## src/rtl/f_adder.sv

```systemverilog
// ----------------------------------------------------------------------------
// f_adder
//   Unsigned WIDTH-bit adder. The 2*WIDTH-bit sum is returned as two halves:
//   a holds the upper half (only bit 0, the carry out, can be set) and b
//   holds the lower half. The carry chain is a two-level carry-lookahead
//   structure: 4-bit CLA groups feed a second-level lookahead unit, so no
//   carry ripples from one group to the next. The result can optionally be
//   registered.
//
// Parameters
//   WIDTH    operand width, must be a multiple of 4
//   REG_OUT  0 = combinational outputs, 1 = registered outputs (1-cycle latency)
//
// Ports
//   clk  in   1      rising-edge clock (only used when REG_OUT=1)
//   rst  in   1      synchronous active-high reset (only used when REG_OUT=1)
//   x    in   WIDTH  operand A, unsigned
//   y    in   WIDTH  operand B, unsigned
//   a    out  WIDTH  upper half of the sum = {0..0, carry_out}
//   b    out  WIDTH  lower half of the sum = (x + y) mod 2^WIDTH
// ----------------------------------------------------------------------------
module f_adder #(
    parameter int WIDTH   = 12,
    parameter bit REG_OUT = 1'b0
) (
    input  logic             clk,
    input  logic             rst,
    input  logic [WIDTH-1:0] x,
    input  logic [WIDTH-1:0] y,
    output logic [WIDTH-1:0] a,
    output logic [WIDTH-1:0] b
);

    localparam int NG = WIDTH / 4;

    logic [WIDTH-1:0] w_g;      // per-bit generate
    logic [WIDTH-1:0] w_p;      // per-bit propagate
    logic [WIDTH-1:0] w_c;      // carry into each bit
    logic [NG-1:0]    w_gg;     // group generate
    logic [NG-1:0]    w_gp;     // group propagate
    logic [NG:0]      w_gc;     // carry into each group; w_gc[NG] is carry out
    logic [WIDTH-1:0] w_sum;
    logic             w_cout;

    // Carry into group k, expanded as a flat sum of products over all lower
    // groups: OR_j ( G[j] & P[j+1] & ... & P[k-1] ). Carry into bit 0 is 0,
    // so there is no carry-in term.
    function automatic logic f_lookahead(input logic [NG-1:0] gg,
                                         input logic [NG-1:0] gp,
                                         input int            k);
        logic c;
        logic term;
        c = 1'b0;
        for (int j = 0; j < k; j++) begin
            term = gg[j];
            for (int m = j + 1; m < k; m++) begin
                term = term & gp[m];
            end
            c = c | term;
        end
        return c;
    endfunction

    assign w_g = x & y;
    assign w_p = x ^ y;

    genvar k;
    generate
        // 4-bit CLA groups: internal carries from the group carry-in, plus
        // group G/P for the second level.
        for (k = 0; k < NG; k++) begin : g_cla
            logic [3:0] w_lg;
            logic [3:0] w_lp;
            logic       w_cin;

            assign w_lg  = w_g[4*k +: 4];
            assign w_lp  = w_p[4*k +: 4];
            assign w_cin = w_gc[k];

            assign w_c[4*k]     = w_cin;
            assign w_c[4*k + 1] = w_lg[0] | (w_lp[0] & w_cin);
            assign w_c[4*k + 2] = w_lg[1] | (w_lp[1] & w_lg[0])
                                | (w_lp[1] & w_lp[0] & w_cin);
            assign w_c[4*k + 3] = w_lg[2] | (w_lp[2] & w_lg[1])
                                | (w_lp[2] & w_lp[1] & w_lg[0])
                                | (w_lp[2] & w_lp[1] & w_lp[0] & w_cin);

            assign w_gg[k] = w_lg[3] | (w_lp[3] & w_lg[2])
                           | (w_lp[3] & w_lp[2] & w_lg[1])
                           | (w_lp[3] & w_lp[2] & w_lp[1] & w_lg[0]);
            assign w_gp[k] = &w_lp;
        end

        // Second-level lookahead unit: every group carry-in (and the final
        // carry out) comes straight from group G/P.
        for (k = 0; k <= NG; k++) begin : g_lookahead
            assign w_gc[k] = f_lookahead(w_gg, w_gp, k);
        end
    endgenerate

    assign w_sum  = w_p ^ w_c;
    assign w_cout = w_gc[NG];

    generate
        if (REG_OUT) begin : g_reg
            logic [WIDTH-1:0] r_a;
            logic [WIDTH-1:0] r_b;

            // Reset wins over capture; the edge after reset releases takes
            // whatever x, y are present then.
            always_ff @(posedge clk) begin
                if (rst) begin
                    r_a <= '0;
                    r_b <= '0;
                end else begin
                    r_a <= {{(WIDTH-1){1'b0}}, w_cout};
                    r_b <= w_sum;
                end
            end

            assign a = r_a;
            assign b = r_b;
        end else begin : g_comb
            // clk and rst play no part in the combinational build.
            logic w_unused;
            assign w_unused = clk ^ rst;

            assign a = {{(WIDTH-1){1'b0}}, w_cout};
            assign b = w_sum;
        end
    endgenerate

endmodule

```

## config.mk

```make
export PLATFORM = asap7
export DESIGN_NAME = f_adder
export DESIGN_NICKNAME = d
export VERILOG_FILES = /design/src/rtl/f_adder.sv
export SDC_FILE = /design/constraint.sdc
export NUM_CORES = 1
export LEC_CHECK = 0
export BUFFER_PORTS_ARGS = -buffer_cell BUFx2_ASAP7_75t_R
export CAP_MARGIN = 5
export CORE_ASPECT_RATIO = 1.1
export CORE_MARGIN = 1.5
export CORE_UTILIZATION = 29
export CORNER = BC
export DETAILED_ROUTE_END_ITERATION = 8
export PLACE_DENSITY = 0.64
export SYNTH_ARGS = -nofsm -noshare
export SYNTH_HDL_FRONTEND = slang
export SYNTH_SLANG_ARGS = --single-unit
```

## constraint.sdc

```tcl
# times in ps, capacitances in fF
create_clock -name vclk -period 250
set_input_delay 37.5 -clock vclk [all_inputs]
set_output_delay 37.5 -clock vclk [all_outputs]
set_load 5 [all_outputs]
```

* Word-level counts from Yosys, hierarchy flattened
Index checks and enable logic that the tools add are counted.
** Word-level totals
- Register bits :: 0
- Input port bits :: 26
- Output and inout port bits :: 24
- Logic and storage cells :: 72
** Operators by class
- Bitwise logic cells :: 70
- Reduce and logical (&&, ||, !) cells :: 2
** Operator list (count)
- 1-bit AND :: 40
- 1-bit bitwise OR :: 27
- 12-bit bitwise XOR :: 2
- 12-bit AND :: 1
- 4-bit AND reduction :: 2

* Depth between registers and ports, before layout
Gate-level depths: netlist (run 1).
- Depth after elaboration :: 10
- Depth in mapped cells :: 9
- Gate-level depth less buffers :: 9

* Least setup slack after synthesis (run 1)
Ideal clock, no wire load.
- Path kind :: in2out
- Start point :: in x[0]
- End point :: out b[8]
- Data arrival time :: 245.0 ps
- Required time :: 212.5 ps
- Setup slack :: -32.5 ps
- Cell stages on the path :: 8
- Buffers on the path :: 0
- Path through :: AND2x2 > FAx1 > INVx1 > MAJx2 > OA211x2 > OR2x2 > OAI21x1 > FAx1
** Between the ends
- Word-level cells in the longest chain between the ends :: 6
** RTL lines
- from (decl) :: RTL line 28 : input logic [WIDTH-1:0] x,
- 12-bit AND :: RTL line 64 : assign w_g = x & y;
- 1-bit AND :: RTL line 90 : | (w_lp[3] & w_lp[2] & w_lp[1] & w_lg[0]);
- 1-bit bitwise OR :: RTL line 90
- 1-bit AND :: RTL line 57 : term = term & gp[m];
- 1-bit bitwise OR :: RTL line 59 : c = c | term;
- 12-bit bitwise XOR :: RTL line 101 : assign w_sum = w_p ^ w_c;
- to (decl) :: RTL line 31 : output logic [WIDTH-1:0] b
Every way passes these cells.

* Final worst setup path (run 1)
- Start point :: in y[0]
- End point :: out b[9]
** Between the ends
- Word-level cells in the longest chain between the ends :: 8
** RTL lines
- from (decl) :: RTL line 29 : input logic [WIDTH-1:0] y,
- 12-bit AND :: RTL line 64
- 1-bit AND :: RTL line 90
- 1-bit bitwise OR :: RTL line 90
- 1-bit AND :: RTL line 57
- 1-bit bitwise OR :: RTL line 59
- 1-bit AND :: RTL line 81 : assign w_c[4*k + 1] = w_lg[0] | (w_lp[0] & w_cin);
- 1-bit bitwise OR :: RTL line 81
- 12-bit bitwise XOR :: RTL line 101
Every way passes these cells.

==> results of run 1 <==
[final timing paths]
path	startpoint	to	slack [ps]	cells after the start
worst max-delay path	y[0]	b[9]	-10	11
worst min-delay path	y[11]	a[0]	121	3
[critical path, cell delays in order]
cell and delay (ps):
BUFx6f 9, AND2x4 14, FAx1 19, INVx1 9, MAJx2 20, OA211x2 23
OR2x2 19, OAI21x1 13, FAx1 16, XOR2x2 28, BUFx6f 14
[synth_stat cells]
master	count	share of area
BUFx2	12	0.11
INVx1	9	0.051
XNOR2x2	8	0.17
XOR2x2	7	0.15
MAJx2	6	0.10
AND2x2	5	0.057
FAx1	4	0.11
OA211x2	2	0.030
OA22x2	2	0.038
OR2x2	2	0.023
XNOR2x1	2	0.046
AND3x1	1	0.011
AO21x1	1	0.011
AO21x2	1	0.013
AO22x2	1	0.019
OA21x2	1	0.013
OAI21x1	1	0.015
OR2x4	1	0.015
OR3x1	1	0.011
TIELOx1	1	0.0057
[logic make-up after synthesis]
family	synth area share
other	0.005714
XOR/XNOR	0.3600
buffers and inverters	0.1657
adder cells (fa/ha/maj)	0.2095
AO/OA/AOI/OAI	0.1410
AND/OR/NAND/NOR	0.1181
[layer usage]
| layer | wire [um] | part of all wire | up-vias | global-route usage |
|---|---|---|---|---|
| M7 | 0 | 0 | - | 0 |
| M6 | 0 | 0 | 0 | 0 |
| M5 | 18 | 0.095 | 0 | 0.01603 |
| M4 | 28 | 0.15 | 22 | 0.02372 |
| M3 | 80 | 0.42 | 65 | 0.06635 |
| M2 | 62 | 0.33 | 328 | 0.06613 |
| M1 | - | - | 267 | - |
[power groups by stage]
stage               clock network (uW)  logic [uW]  registers, uW
floorplan                            0        89.2              0
global placement                     0         121              0
detailed placement                   0         122              0
CTS                                  0         128              0
global route                         0         132              0
finish                               0         127              0
[cell type report]
| class | instances | area [um^2] | share of cell area |
|---|---|---|---|
| multi-input cells | 46 | 6.401 | 0.5354 |
| repair buffers | 44 | 3.572 | 0.2988 |
| well taps | 38 | 1.108 | 0.09268 |
| tie cells | 11 | 0.4811 | 0.04024 |
| inverters | 9 | 0.3937 | 0.03293 |
[timing repair]
action / in CTS / in global routing
gates resized for setup: 12 / 0
setup endpoints to repair: 6 / 7
setup buffers: 1 / 1
pin swaps: 9 / 9
[through the flow]
step	worst slack (ps)	TNS [ps]	utilization
after floorplan	-29.83	-29.83	-
after global placement	-15.89	-36.52	0.4620
after detailed placement	-18.78	-50.24	0.4620
after CTS	-11.77	-22.49	0.4760
after global routing	-16.68	-44.75	0.4795
final	-10.24	-20.15	0.4795
==> summary.md, run 1 <==
| Metric | Value |
|---|---|
| DP Cell Count | 146 |
| Number of different library cells in the post-synthesis netlist | 20 |
| Crit path required time | 213 ps |
| Overall die width | 7.898 um |
| Cell-internal power | 64.14 uW |
| Number of non-filler instances in the completed layout | 148 |
| Total DRC errors in the routed layout | 0 |
| Final hold slack | 121.3 ps |
| Number of flip-flops and latches | 0 |
| RSZ-0062 raised after global routing | yes |
| Filler cell count | 153 |
| Cell area power density | 10,660 mW/mm^2 |
| Fraction of power consumed by combinational cells | 1.000 |
| First-pass DRT Iterations | 1 |
| Starting density of the core | 0.3070 |
| Ratio of cells with drive above 1 in the final layout | 0.7273 |
| Worst slew margin relative to its limit | 0.8957 |
| Cell area after placement | 11.52 um^2 |
| Power consumption | 127.4 uW |
| Post-route fraction of the period consumed by the critical path | 1.041 |
| Max-slew violation total from the final report | 0 |
| Most frequent cells in the layout | BUFx2 (31), TIELOx1 (11), BUFx3 (10) |
| Most common library cell in the layout ignoring fill and taps | BUFx2 |
| Type of origin of the critical path | input port |
| RD Place Congestion | 0.5373 |
| Routed length per instance | 1.284 um |
| Relative area change from synthesis to final layout | 56.20% |
| Fmax | 3843 MHz |
| Critical Path AT | 223 ps |
| Number of max-cap violations | 0 |
| Final setup slack of the worst path | -10.24 ps |
| Tightest Hold Check Type | in2out |
| Transition time of the tightest slew-check pin | 33.38 ps |
| Number of instances in the synthesized netlist | 68 |
| All-layer global routing usage | 0.03488 |
| Antenna diode count | 0 |
| Placed wire-length estimate | 180.7 um |
| Buffers added on ports | 37 |
| Crit path capture type | primary output |
| Vias per inst | 4.608 |
| Share of total power in the clock network | 0 |
| Y dimension of the die | 8.388 um |
| Post-synthesis average cell area | 0.1126 um^2 |
| Leftover overflow at the end of global routing | 0 |
| Maximum number of pins on one net before global-route repair | 5 |
| Maximum ir drop on the vdd rail | 2.605 mV |
| Critical Setup Path Class | in2out |
| Outcome | finished, violations left |
| Hold Fails Final Rpt | 0 |
| Max Fanout on Critical Path | 2 |
| Sequential fraction of the synthesis area | 0 |
| Share of power burned in registers | 0 |
| Fraction of power spent switching nets | 0.4965 |
| Clock buffers | 0 |
| Final net count | 142 |
| Overall routed net length | 190 um |
| Failing checks | setup timing |
| Post-synthesis instance area | 7.654 um^2 |
| Via count of the first global-routing pass | 704 |
| Number of failing setup endpoints in the final timing report | 3 |
| Total non-filler cell area in the finished layout | 11.96 um^2 |
| Overall die area | 66.25 um^2 |
| Count of antenna-violating nets left after detailed routing | 0 |
| Number of placement rows | 19 |
| Net Switching | 63.26 uW |
| YS warnings | 1 |
| Via count of the routed design | 682 |
| Ports | 50 |
| Violation count after the first detailed-route iteration | 0 |
| Total core area | 24.93 um^2 |
| Area of all sequential standard cells | 0 um^2 |
| Final period demand of the worst path | 260.2 ps |
| LEAKAGE | 0.008281 uW |
| Post-CTS Hold Fix Bufs | 0 |
| Wire length of the first global-routing pass | 303 um |
(Power assumes the default switching activity.)
==> inputs of run 2 (changes only) <==
==> constraint.sdc (replaced) <==
# times in ps, capacitances in fF
create_clock -name vclk -period 240
set_input_delay 36 -clock vclk [all_inputs]
set_output_delay 36 -clock vclk [all_outputs]
set_load 5 [all_outputs]
==> summary.md, run 2 (synthesized netlist as in run 1, its figures left out) <==
| Metric | Value |
|---|---|
| Most common library cell in the layout ignoring fill and taps | BUFx2 |
| Crit path capture type | primary output |
| Routed M2 length | 57 um |
| Critical Setup Path Class | in2out |
| End of the worst hold path | a[0] |
| Post-Route Setup TNS | -46.13 ps |
| Routed length per instance | 1.243 um |
| Cell area power density | 11,320 mW/mm^2 |
| Total core area | 24.93 um^2 |
| Worst slew margin relative to its limit | 0.9007 |
| Ports | 50 |
| RD Place Congestion | 0.5356 |
| Hold wc startpoint | y[11] |
| Y dimension of the die | 8.388 um |
| Routed wire length on M3 | 83 um |
| Buffers added on ports | 37 |
| Total DRC errors in the routed layout | 0 |
| LEAKAGE | 0.008807 uW |
| Via count of the routed design | 673 |
| DP Cell Count | 150 |
| RSZ-0062 raised after global routing | yes |
| Clock buffers | 0 |
| Wire length of the first global-routing pass | 304 um |
| Antenna diode count | 0 |
| Crit path launch | x[0] |
| All-layer global routing usage | 0.03476 |
| Power consumption | 142.0 uW |
| Starting density of the core | 0.3070 |
| Overall die area | 66.25 um^2 |
| Overall routed net length | 189 um |
| First-pass DRT Iterations | 1 |
| Tightest Hold Check Type | in2out |
| Vias per inst | 4.428 |
| Number of placement rows | 19 |
| Maximum ir drop on the vdd rail | 3.597 mV |
| Hold Fails Final Rpt | 0 |
| Final setup slack of the worst path | -16.30 ps |
| Number of failing setup endpoints in the final timing report | 5 |
| Fmax | 3902 MHz |
| Worst setup slack after placement | -25.33 ps |
| Routed M4 length | 33 um |
| Overall die width | 7.898 um |
| Violation count after the first detailed-route iteration | 0 |
| Count of antenna-violating nets left after detailed routing | 0 |
| Transition time of the tightest slew-check pin | 31.79 ps |
| Outcome | finished, violations left |
| Worst Hold Depth | 3 |
| Post-CTS Hold Fix Bufs | 0 |
| Leftover overflow at the end of global routing | 0 |
| Area of all sequential standard cells | 0 um^2 |
| Max-slew violation total from the final report | 0 |
| Type of origin of the critical path | input port |
| Number of max-cap violations | 0 |
| Failing checks | setup timing |
| Number of flip-flops and latches | 0 |
| Max Fanout on Critical Path | 2 |
| Most frequent cells in the layout | BUFx2 (28), BUFx3 (14), TIELOx1 (11) |
| Number of non-filler instances in the completed layout | 152 |
| Placed wire-length estimate | 187.1 um |
| Via count of the first global-routing pass | 732 |
| Relative area change from synthesis to final layout | 63.82% |
| Final hold slack | 113.9 ps |
| Final net count | 146 |
| Post-route fraction of the period consumed by the critical path | 1.068 |
| Ratio of cells with drive above 1 in the final layout | 0.7456 |
| Crit path required time | 204 ps |
| Final period demand of the worst path | 256.3 ps |
| Critical Path AT | 220 ps |
| Maximum number of pins on one net before global-route repair | 5 |
run 2: cell types whose count changed in the layout (fill, tap and decap cells not counted):
cell    change
INVx1       -1
INVx2       +1
BUFx3       +4
BUFx2       -3
BUFx6f      +3
run 2: what timing repair did:
item	CTS	global route
endpoints found under the hold margin	0	0
endpoints found under the setup margin	7	7
gates resized for setup	19	2
pin swaps	12	10
setup buffers	1	1
run 2: final cells by class:
cell class | instances | area, um^2
fillers | 152 | 12.39
multi-input cells | 46 | 6.401
repair buffers | 48 | 4.141
well taps | 38 | 1.108
tie cells | 11 | 0.4811
inverters | 9 | 0.4082
run 2: worst max path at each step:
stage / to / cells after the start
5_1_grt: b[9] / 11
6_report: b[9] / 11
2_1_floorplan: b[8] / 8
4_1_cts: b[9] / 11
3_3_place_gp: b[9] / 11
3_5_place_dp: b[9] / 11
run 2: worst max-delay path, cell delays in order:
cell     delay (ps)
BUFx6f           10
AND2x4           14
FAx1             18
INVx1             9
MAJx2            20
OA211x2          23
OR2x2            19
OAI21x1          13
FAx1             15
XOR2x2           28
BUFx6f           13
run 2: layer usage:
layer / vias to the layer above / track usage / part of all wire
M1: 275 / - / -
M2: 320 / 0.05983 / 0.30
M3: 60 / 0.07115 / 0.44
M4: 18 / 0.02628 / 0.17
M5: 0 / 0.01346 / 0.079
M6: 0 / 0 / 0
M7: - / 0 / 0
run 2: power by group:
| group | switching, uW | total [uW] | internal, uW |
|---|---|---|---|
| logic | 67.6 | 142 | 74.4 |
| registers | 0 | 0 | 0 |
| clock network | 0 | 0 | 0 |
| total | 67.6 | 142 | 74.4 |
run 2: through the flow:
| step | utilization | area, um^2 |
|---|---|---|
| final | 0.5029 | 12.54 |
| after global routing | 0.5029 | 12.54 |
| after CTS | 0.4971 | 12.39 |
| after detailed placement | 0.4766 | 11.88 |
| after global placement | 0.4766 | 11.88 |
| after floorplan | - | 8.165 |
==> inputs of run 3 (changes only) <==
--- a/config.mk
+++ b/config.mk
@@ -12,7 +12,8 @@
 export CORE_UTILIZATION = 29
 export CORNER = BC
 export DETAILED_ROUTE_END_ITERATION = 8
-export PLACE_DENSITY = 0.64
+export PLACE_DENSITY = 0.69
+export RECOVER_POWER = 25
 export SYNTH_ARGS = -nofsm -noshare
 export SYNTH_HDL_FRONTEND = slang
 export SYNTH_SLANG_ARGS = --single-unit
==> summary.md, run 3 (synthesized netlist as in run 1, its figures left out) <==
| Metric | Value |
|---|---|
| Outcome | finished, violations left |
| Failing checks | setup timing |
| Via count of the routed design | 659 |
| Transition time of the tightest slew-check pin | 32.25 ps |
| Cell area power density | 11,370 mW/mm^2 |
| Total non-filler cell area in the finished layout | 12.36 um^2 |
| Overall die width | 7.898 um |
| Vias per inst | 4.393 |
| Wire length of the first global-routing pass | 307 um |
| Worst Hold Depth | 3 |
| Critical Setup Path Class | in2out |
| Ratio of cells with drive above 1 in the final layout | 0.7411 |
| Tightest Hold Check Type | in2out |
| Post-CTS Hold Fix Bufs | 0 |
| Total DRC errors in the routed layout | 0 |
| Via count of the first global-routing pass | 746 |
| Overall routed net length | 186 um |
| Number of max-cap violations | 0 |
| Routed length per instance | 1.240 um |
| Cell family with most CP delay | adder cells |
| Total core area | 24.93 um^2 |
| Slowest CP cell | XOR2x2 |
| Worst setup slack after placement | -24.29 ps |
| Hold wc startpoint | y[11] |
| Critical Path AT | 220 ps |
| Count of antenna-violating nets left after detailed routing | 0 |
| RSZ-0062 raised after global routing | yes |
| Y dimension of the die | 8.388 um |
| LEAKAGE | 0.008679 uW |
| Fraction of power consumed by combinational cells | 1.000 |
| Post-route fraction of the period consumed by the critical path | 1.068 |
| Number of placement rows | 19 |
| Most common library cell in the layout ignoring fill and taps | BUFx2 |
| Crit-path max cell delay | 28 ps |
| Starting density of the core | 0.3070 |
| End of the worst hold path | a[0] |
| Fraction of power spent switching nets | 0.4799 |
| Clock buffers | 0 |
| Share of total power in the clock network | 0 |
| Area of all sequential standard cells | 0 um^2 |
| Relative area change from synthesis to final layout | 61.53% |
| Maximum ir drop on the vdd rail | 3.057 mV |
| Hold Fails Final Rpt | 0 |
| Cell area after placement | 11.80 um^2 |
| Final period demand of the worst path | 256.4 ps |
| Max-slew violation total from the final report | 0 |
| Crit path capture type | primary output |
| Buffers and inverters on the worst path | 3 |
| Final net count | 144 |
| Fmax | 3901 MHz |
| RD Place Congestion | 0.5531 |
| Net Switching | 67.45 uW |
| Number of flip-flops and latches | 0 |
| Share of power burned in registers | 0 |
| Number of failing setup endpoints in the final timing report | 4 |
| Most frequent cells in the layout | BUFx2 (28), BUFx3 (12), TIELOx1 (11) |
| Buffers added on ports | 37 |
| Type of origin of the critical path | input port |
| First-pass DRT Iterations | 2 |
| All-layer global routing usage | 0.03487 |
| Placed wire-length estimate | 181.8 um |
| Antenna diode count | 0 |
| Max Fanout on Critical Path | 2 |
| Crit path required time | 204 ps |
| Final setup slack of the worst path | -16.36 ps |
| Maximum number of pins on one net before global-route repair | 5 |
| Cell-by-cell trace of the critical path | BUFx6f > AND2x4 > FAx1 > INVx1 > MAJx2 > OA211x2 > OR2x2 > OAI21x1 > FAx1 > XOR2x2 > BUFx6f |
| Violation count after the first detailed-route iteration | 3 |
| Ports | 50 |
| Cell-internal power | 73.10 uW |
| Overall die area | 66.25 um^2 |
| Leftover overflow at the end of global routing | 0 |
| Worst slew margin relative to its limit | 0.8992 |
run 3: how the worst max path moves through the flow:
| stage | from | to | cells after the start |
|---|---|---|---|
| final | y[0] | b[9] | 11 |
| after CTS | y[0] | b[9] | 11 |
| after global placement | x[0] | b[9] | 11 |
| after global routing | y[0] | b[9] | 11 |
| after floorplan | x[0] | b[8] | 8 |
| after detailed placement | x[0] | b[9] | 11 |
run 3: metrics by stage:
step	TNS [ps]	hold slack (ps)	total power (uW)	cells	util
finish	-42.16	114.2	140.6	150	0.4959
global route	-74.81	115.5	145.8	150	0.4959
CTS	-47.92	114.4	140.0	150	0.4936
detailed placement	-90.58	118.2	129.6	149	0.4731
global placement	-82.65	117.9	129.0	149	0.4731
floorplan	-39.88	93.48	93.19	78	-
run 3: power groups by stage:
stage	sequential [uW]	combinational [uW]	clock, uW
finish	0	141	0
global route	0	146	0
floorplan	0	93.2	0
detailed placement	0	130	0
global placement	0	129	0
CTS	0	140	0
run 3: layout make-up:
class                           count  area, um^2
Multi-Input combinational cell     46       6.401
Tie cell                           11      0.4811
Inverter                            9      0.4082
Fill cell                         143       12.57
Timing Repair Buffer               46       3.966
Tap cell                           38       1.108
run 3: layer usage:
metal / vias to the layer above / track usage / routed length, um
M1: 271 / - / -
M2: 318 / 0.05812 / 52
M3: 52 / 0.07260 / 77
M4: 18 / 0.03013 / 39
M5: 0 / 0.01026 / 16
M6: 0 / 0 / 0
M7: - / 0 / 0
run 3: repair_timing:
action	4_1_cts	5_1_grt
setup buffers	1	0
endpoints found under the setup margin	7	7
pin swaps	11	9
gates resized for setup	19	2
endpoints found under the hold margin	0	0
